[src/rtl/ccff_bitstream_loader.sv]
// Host-side configuration-chain loader: serialises stream words LSB first onto
// ccff_head with a per-bit shift enable and counts the ones returned on ccff_tail.
module ccff_bitstream_loader #(
    parameter int WORD_W = 8,
    parameter int LEN_W  = 16
) (
    input  logic              prog_clk,
    input  logic              pReset,
    input  logic              start,
    input  logic [LEN_W-1:0]  cfg_len,
    input  logic              abort,
    input  logic [WORD_W-1:0] s_data,
    input  logic              s_valid,
    output logic              s_ready,
    output logic              ccff_head,
    output logic              ccff_en,
    input  logic              ccff_tail,
    output logic              busy,
    output logic              done,
    output logic [LEN_W-1:0]  tail_ones
);

    localparam int WB_W = (WORD_W > 1) ? $clog2(WORD_W) : 1;
    localparam logic [WB_W-1:0] LAST_WB = WB_W'(WORD_W - 1);

    typedef enum logic [1:0] {
        ST_IDLE,
        ST_WAIT_WORD,
        ST_SHIFT,
        ST_DONE
    } state_t;

    state_t              r_state;
    logic [LEN_W-1:0]    r_len;
    logic [LEN_W-1:0]    r_bit_cnt;
    logic [WB_W-1:0]     r_word_bit;
    logic [WORD_W-1:0]   r_sreg;
    logic                r_head;
    logic                r_en;
    logic [LEN_W-1:0]    r_tail_ones;

    state_t              w_state_next;
    logic [LEN_W-1:0]    w_len_next;
    logic [LEN_W-1:0]    w_bit_cnt_next;
    logic [WB_W-1:0]     w_word_bit_next;
    logic [WORD_W-1:0]   w_sreg_next;
    logic                w_head_next;
    logic                w_en_next;
    logic [LEN_W-1:0]    w_tail_next;
    logic                w_ready;
    logic [LEN_W-1:0]    w_cnt_inc;
    logic                w_last_bit;
    logic                w_word_end;

    // In SHIFT, r_head holds the bit the chain captures at the end of this cycle
    // and r_bit_cnt counts bits already captured, so the final bit is known here.
    assign w_cnt_inc  = r_bit_cnt + LEN_W'(1);
    assign w_last_bit = (w_cnt_inc == r_len);
    assign w_word_end = (r_word_bit == LAST_WB);

    always_ff @(posedge prog_clk or negedge pReset) begin
        if (!pReset) begin
            r_state     <= ST_IDLE;
            r_len       <= '0;
            r_bit_cnt   <= '0;
            r_word_bit  <= '0;
            r_sreg      <= '0;
            r_head      <= 1'b0;
            r_en        <= 1'b0;
            r_tail_ones <= '0;
        end else begin
            r_state     <= w_state_next;
            r_len       <= w_len_next;
            r_bit_cnt   <= w_bit_cnt_next;
            r_word_bit  <= w_word_bit_next;
            r_sreg      <= w_sreg_next;
            r_head      <= w_head_next;
            r_en        <= w_en_next;
            r_tail_ones <= w_tail_next;
        end
    end

    always_comb begin
        w_state_next    = r_state;
        w_len_next      = r_len;
        w_bit_cnt_next  = r_bit_cnt;
        w_word_bit_next = r_word_bit;
        w_sreg_next     = r_sreg;
        w_head_next     = r_head;
        w_en_next       = 1'b0;
        w_tail_next     = r_tail_ones;
        w_ready         = 1'b0;

        // Abort freezes the tail count even if the chain shifts on this edge.
        if (r_en && ccff_tail && !abort && (r_tail_ones != {LEN_W{1'b1}})) begin
            w_tail_next = r_tail_ones + LEN_W'(1);
        end

        case (r_state)
            ST_IDLE: begin
                if (start) begin
                    if (cfg_len != '0) begin
                        w_len_next     = cfg_len;
                        w_bit_cnt_next = '0;
                        w_tail_next    = '0;
                        w_state_next   = ST_WAIT_WORD;
                    end else begin
                        w_state_next = ST_DONE;
                    end
                end
            end
            ST_WAIT_WORD: begin
                w_ready = !abort;
                if (abort) begin
                    w_state_next = ST_IDLE;
                end else if (s_valid) begin
                    w_head_next     = s_data[0];
                    w_sreg_next     = s_data >> 1;
                    w_word_bit_next = '0;
                    w_en_next       = 1'b1;
                    w_state_next    = ST_SHIFT;
                end
            end
            ST_SHIFT: begin
                if (abort) begin
                    w_state_next = ST_IDLE;
                end else begin
                    w_bit_cnt_next = w_cnt_inc;
                    if (w_last_bit) begin
                        w_state_next = ST_DONE;
                    end else if (w_word_end) begin
                        // Next word may be handed over now so the chain sees no bubble.
                        w_ready = 1'b1;
                        if (s_valid) begin
                            w_head_next     = s_data[0];
                            w_sreg_next     = s_data >> 1;
                            w_word_bit_next = '0;
                            w_en_next       = 1'b1;
                        end else begin
                            w_state_next = ST_WAIT_WORD;
                        end
                    end else begin
                        w_head_next     = r_sreg[0];
                        w_sreg_next     = r_sreg >> 1;
                        w_word_bit_next = r_word_bit + WB_W'(1);
                        w_en_next       = 1'b1;
                    end
                end
            end
            ST_DONE: begin
                w_state_next = ST_IDLE;
            end
            default: begin
                w_state_next = ST_IDLE;
            end
        endcase
    end

    assign s_ready   = w_ready;
    assign ccff_head = r_head;
    assign ccff_en   = r_en;
    assign busy      = (r_state == ST_WAIT_WORD) || (r_state == ST_SHIFT);
    assign done      = (r_state == ST_DONE);
    assign tail_ones = r_tail_ones;

endmodule

[config.mk]
export PLATFORM = asap7
export DESIGN_NAME = ccff_bitstream_loader
export DESIGN_NICKNAME = d
export VERILOG_FILES = /design/src/rtl/ccff_bitstream_loader.sv
export SDC_FILE = /design/constraint.sdc
export NUM_CORES = 1
export LEC_CHECK = 0
export ABC_AREA = 1
export BUFFER_PORTS_ARGS = -buffer_cell BUFx2_ASAP7_75t_R
export CAP_MARGIN = 20
export CELL_PAD_IN_SITES_DETAIL_PLACEMENT = 1
export CELL_PAD_IN_SITES_GLOBAL_PLACEMENT = 2
export CORE_ASPECT_RATIO = 0.8
export CORE_UTILIZATION = 43
export CORNER = WC
export DETAILED_ROUTE_END_ITERATION = 10
export PLACE_DENSITY_LB_ADDON = 0.3
export RECOVER_POWER = 50
export SYNTH_ARGS = -nofsm -noshare
export SYNTH_HDL_FRONTEND = slang
export SYNTH_SLANG_ARGS = --single-unit
export TNS_END_PERCENT = 50
[constraint.sdc]
# times in ps, capacitances in fF
create_clock -name prog_clk -period 1520 [get_ports prog_clk]
set_clock_uncertainty 20 [all_clocks]
set_input_delay 76 -clock prog_clk [delete_from_list [all_inputs] [get_ports prog_clk]]
set_output_delay 76 -clock prog_clk [all_outputs]
set_load 0.5 [all_outputs]
# [Yosys cells after proc, flatten, opt, wreduce, memory -nomap -nowiden]
# Index checks and enable logic that the tools add are counted.
[word_totals] ff_bits=63 input_bits=30 elab_cells=83
[op_classes] n_addsub=3 eq_ne=14 n_mux=45 reduce_logical=13
[op_table] cell="16-bit 2-to-1 mux" n=7
[op_table] cell="8-bit 2-to-1 mux" n=5
[op_table] cell="16-bit by 1-bit adder with 16-bit output, second input constant" n=2
[op_table] cell="16-bit case mux with 2 select lines" n=1
[op_table] cell="16-bit == test" n=1
[op_table] cell="2-bit 2-to-1 mux" n=8
[op_table] cell="16-bit inequality test, second input constant" n=1
[op_table] cell="8-bit case mux with 2 select lines" n=1
[op_table] cell="16-bit nonzero test" n=1
[op_table] cell="3-bit 2-to-1 mux" n=5
[op_table] cell="1-bit 2-to-1 mux" n=13
[op_table] cell="4-bit AND reduction" n=3
[op_table] cell="2-bit inequality test, second input constant" n=5
[op_table] cell="4-bit inequality test, second input constant" n=2
[op_table] cell="2-bit case mux with 4 select lines" n=1
[op_table] cell="1-bit case mux with 2 select lines" n=3
[op_table] cell="3-bit case mux with 2 select lines" n=1
[op_table] cell="2-bit == test, second input constant" n=2
[op_table] cell="2-bit nonzero test" n=2
[op_table] cell="3-bit by 1-bit adder with 3-bit output, second input constant" n=1
[op_table] cell="3-bit == test, second input constant" n=1
[op_table] cell="1-bit logical AND" n=3
[op_table] cell="3-bit inequality test, second input constant" n=1
[op_table] cell="3-bit AND reduction" n=1
[op_table] cell="other kinds (4)" n=4

# [Logic depth before layout (Yosys ltp)]
[logic_depth] depth_word=7 ltp_mapped=15 depth_no_buf=14

# [Least setup slack after synthesis]
# Ideal clock, no wire load.
[synth_path] kind="register -> register" startpoint="register r_bit_cnt[4]" endpoint="register r_sreg[1]" setup_time_ps=35.9 arrival_ps=549.7 path_slack_ps=914.4 path_stages_with_launch=16 n_path_buf=1 synth_period_minus_slack_ps=605.6 path_cell_list="DFFASRHQNx1 -> NOR2x1 -> NAND2x1 -> INVx1 -> NAND2x1 -> NAND2x1 -> AOI21x1 -> OAI21x1 -> NOR2x1 -> INVx1 -> NOR2x1 -> NAND2x1 -> AOI21x1 -> BUFx4f -> OAI21x1 -> NAND2x2"
[synth_between] elab_chain_cells=4
[synth_lines] element="start: declaration" line_no="35" rtl="logic [LEN_W-1:0] r_bit_cnt;"
[synth_lines] element="start signal: assignment" line_no="74" rtl="r_bit_cnt <= w_bit_cnt_next;"
[synth_lines] element="16-bit by 1-bit adder with 16-bit output" line_no="57" rtl="assign w_cnt_inc = r_bit_cnt + LEN_W'(1);"
[synth_lines] element="16-bit == test" line_no="58" rtl="assign w_last_bit = (w_cnt_inc == r_len);"
[synth_lines] element="2-bit inequality test (no source line)"
[synth_lines] element="4-bit AND reduction (no source line)"
[synth_lines] element="end signal: assignment" line_no="76" rtl="r_sreg <= w_sreg_next;"
[synth_lines] element="end: declaration" line_no="37" rtl="logic [WORD_W-1:0] r_sreg;"
# Every way passes these cells.
# A chain may end at the register's enable or synchronous reset.

# [Final worst setup path]
[layout_path] startpoint="register r_bit_cnt[0]" endpoint="output s_ready"
[layout_between] elab_chain_cells=5
[layout_lines] element="16-bit by 1-bit adder with 16-bit output" line_no="57"
[layout_lines] element="16-bit == test" line_no="58"
[layout_lines] element="1-bit 2-to-1 mux" line_no="129" rtl="if (w_last_bit) begin"
[layout_lines] element="1-bit 2-to-1 mux" line_no="125" rtl="if (abort) begin"
[layout_lines] element="1-bit case mux with 2 select lines" line_no="99" rtl="case (r_state)"
[layout_lines] element="end: declaration" line_no="14" rtl="output logic s_ready,"
# Every way passes these cells.

==> summary by stage <==
Global route
The global-route wire length before repair is 2260 µm. Global routing used between 8 and 9% of the available tracks across all layers. The via count of the first global-routing pass is 4649. Entering global routing, the biggest net connects 39 pins. The total overflow left after global routing is 0.

Yosys
The synthesized area per cell is 0.131 µm². The flip-flop and latch count after synthesis is 63. For this run, the register share of the synthesized area comes to 36.4%.

The count of cell types in the netlist is 31. After synthesis, the share of flip-flops with an asynchronous set or reset is between 90% and 100%. For this run, the number of Yosys warnings is 1. The leading register cell type out of synthesis is DFFASRHQNx1_ASAP7_75t_R. The fraction of synthesized cell area taken by the top area cell type is 36.4%. The mapped cell area is 65.7 µm². The number of cells produced by synthesis is 500. The most common cell in the netlist is INVx1_ASAP7_75t_R. Ranked by total cell area, the synthesized netlist is headed by DFFASRHQNx1_ASAP7_75t_R (36%), NOR2x1_ASAP7_75t_R (9.5%), INVx1_ASAP7_75t_R (4.9%). Ranked by instance count, the synthesized netlist is headed by INVx1_ASAP7_75t_R (74), NOR2x1_ASAP7_75t_R (71), DFFASRHQNx1_ASAP7_75t_R (63). The biggest area consumer among synthesized cells is DFFASRHQNx1_ASAP7_75t_R.

Die
The number of top-level pins is 51. The initial utilization of the core area, before any placement, comes to between 40% and 50%. The total die area is between 200 and 250 µm². The height of the die is approximately 13 µm. The placeable core area is 149 µm².

The chip width is 15.8 µm. Row generation in the floorplan step produced 40 rows.

Power
Of the total power, combinational logic draws a little under half. In this run the power spent charging and discharging nets is a little over 60 µW. Cell internal power was estimated by the tool at 83.6 µW. Net switching is 42.2% of the power. The power density relative to cell area is 1930 mW/mm². In this run the static leakage power is between 0.7 and 0.8 µW. The design draws 146 µW. Sequential cells burn 34.9% of the power. The highest ir drop seen on vdd is 0.566 mV. The clock network burns 18.8% of the power.

Routing
The detailed router placed 4606 vias in this run. The number of DRC violations after detailed-routing iteration 0 is about 110. The routed design has 1370 µm of wire.

The sum of routed wire segments on M2 is ~560 µm. Wire segments on M4 add up to 100 µm in the final route. The first detailed-routing pass ran for 4 iterations. The detailed router used layers up to and including M5. The number of antenna-violating nets in the routed design is 0. After detailed routing, the average wire length per cell comes to 1.94 µm.

Using the TritonRoute via totals, the vias-per-cell ratio works out to roughly 6.5. The number of remaining DRC errors is 0. Summed over all nets, wire length on M3 after detailed routing comes to 663 µm.

Clock tree
The clock insertion delay at the later pin of the skew report is about 91 ps. Clock tree synthesis found a total of 63 sinks. The clock tree synthesis step divided the H-tree into 3 levels. The CTS tree is built. The maximum clock path buffer count is 2. The number of clock buffers added by TritonCTS is 9. The clock-pin slew on the worst setup and hold paths is between 30 and 40 ps. The buffer type at the clock tree root is BUFx4_ASAP7_75t_R.

STA
The number of failing setup endpoints in the final timing report is 0. The setup TNS is 0 ps. At the pin with the least slew margin, the transition time is between 200 and 300 ps. The final period demand of the worst path is 750 ps. Setup repair after global routing left no endpoint under its margin.

The number of failing hold endpoints at the final stage is 0. The final clock period utilization by the worst path is 49.3%. Derived from the worst setup path, the maximum achievable clock frequency is 1330 MHz.

The final worst slack is 770 ps. The headroom to the max-slew limit is 13.5%. The number of pins exceeding their max-slew limit in the final report is 0.

Finish
For this run, the share of the core covered by cells in the final layout is roughly half. The antenna cell count is 0. The layout cell share with drive strength beyond 1 is about a quarter. Relative to the synthesized area, the layout overhead comes to 14.8%. The filler cell count is 1048.

The number of nets at the end of the flow is 650.

Setup path
For the worst flop-to-flop path, the logic depth is 14. In this run the worst setup path terminates at s_ready. STA classifies the critical path startpoint as a register.

The startpoint of the worst setup timing path is r_bit_cnt[0]. The setup path with the least slack is of type reg -> out. The origin of the critical flop-to-flop path is r_bit_cnt[0].

The capture point of the worst reg-to-reg path is r_sreg[4]. The highest net fanout along the worst path is 6. The kind of end point of the critical path is an output pin. STA puts the critical path data required time at about 1400 ps. The worst endpoint data arrival time is 654 ps. In this run the register-to-register setup slack is 801 ps.

Place
The congestion estimate from routability-driven global placement came to about 0.58. During placement, the flow inserted port buffers numbering 50. The detailed placement HPWL is 1060 µm.

The worst slack at placement is 806 ps.

Status
The flow ran to the end, and the final reports show no timing, DRC or antenna violations.

Worst hold path
The min-delay analysis places its worst path in the category in -> reg.

Flow run
The max-cap check violation count is 0.
through the flow:
stage / cells / cell area, µm² / hold slack (ps)
floorplan: 562 / 68.4 / 27.8
global placement: 672 / 72.6 / 73.9
detailed placement: 672 / 72.6 / 74.9
CTS: 704 / 75.5 / 2.40
global route: 704 / 75.4 / 1.50
finish: 704 / 75.4 / 6.66
power by group through the flow:
| stage | Combinational, µW | Clock, µW | Sequential, µW |
|---|---|---|---|
| after detailed placement | 67.1 | 0 | 51.8 |
| after global placement | 66.3 | 0 | 51.5 |
| after CTS | 68.1 | 28.0 | 51.0 |
| after global routing | 71.7 | 29.3 | 51.7 |
| after floorplan | 60.2 | 0 | 49.8 |
| final | 67.6 | 27.4 | 50.9 |
worst min path at each step:
stage                         start         end  cells after the start
after floorplan              pReset     ccff_en                      0
after global placement    r_sreg[7]   r_sreg[7]                      1
after detailed placement  r_sreg[7]   r_sreg[7]                      1
after CTS                     abort  r_state[0]                      3
after global routing          abort  r_state[0]                      3
final                         abort  r_state[0]                      3
state kept, by name (all words and copies together), names as in the netlist:
signal,count
r_state,2
r_word_bit,3
r_sreg,8
r_len,16
tail_ones,16
ccff_head,1
ccff_en,1
r_bit_cnt,16
worst max-delay path, cell delays in order, from the launching register on:
cell                     delay [ps]
DFFASRHQNx1_ASAP7_75t_R         134
NOR2x2_ASAP7_75t_R               61
NAND2x2_ASAP7_75t_R              55
XOR2x1_ASAP7_75t_R               49
XNOR2x2_ASAP7_75t_R              61
NOR2x1_ASAP7_75t_R               33
NAND2x1_ASAP7_75t_R              23
NOR2x1_ASAP7_75t_R               22
NAND2x1_ASAP7_75t_R              19
OAI21x1_ASAP7_75t_R              42
OAI21x1_ASAP7_75t_R              26
BUFx2_ASAP7_75t_R                33
metal layers:
layer  vias up  GRT usage (%)
M7           -              0
M6           0              0
M5           0           2.47
M4          48           2.62
M3         191           17.4
M2        2587           20.2
M1        1780              -
layout make-up:
class | count | area [µm²] | area share (%)
multi-input combinational | 337 | 36.4 | 48.3
sequential | 63 | 23.9 | 31.7
tap | 80 | 2.33 | 3.09
timing repair buffer | 71 | 5.18 | 6.86
tie | 63 | 2.76 | 3.65
inverter | 75 | 3.30 | 4.37
clock buffer | 15 | 1.59 | 2.11
cells in the final DEF, fill, tap and decap left out, drive strengths merged:
master,n
AND2,16
AND3,24
AND4,3
AO21,36
AO22,6
AO32,9
AOI21,26
AOI211,1
BUF,86
DFFASRHQN,63
INV,75
NAND2,55
NAND3,17
NOR2,77
NOR3,8
OA21,6
OAI21,27
OR3,4
OR4,5
TIEHI,63
XNOR2,5
XOR2,12
cells by family (layout without fill, tap and decap cells):
group / after synthesis / after routing / synth area share [%]
AOI/OAI and AO/OA: 111 / 111 / 18.2
xor gates and xnor gates: 17 / 17 / 4.22
buffers and inverters: 99 / 161 / 8.17
DFF: 63 / 63 / 36.4
other: 1 / 63 / 0.0666
and+or+nand+nor: 209 / 209 / 33.0
timing repair:
item | in CTS | in global routing
hold endpoints to repair | 53 | 0
gates resized for setup | 0 | 0
hold buffers | 17 | 0
setup buffers | 0 | 0
(Power assumes the default switching activity.)
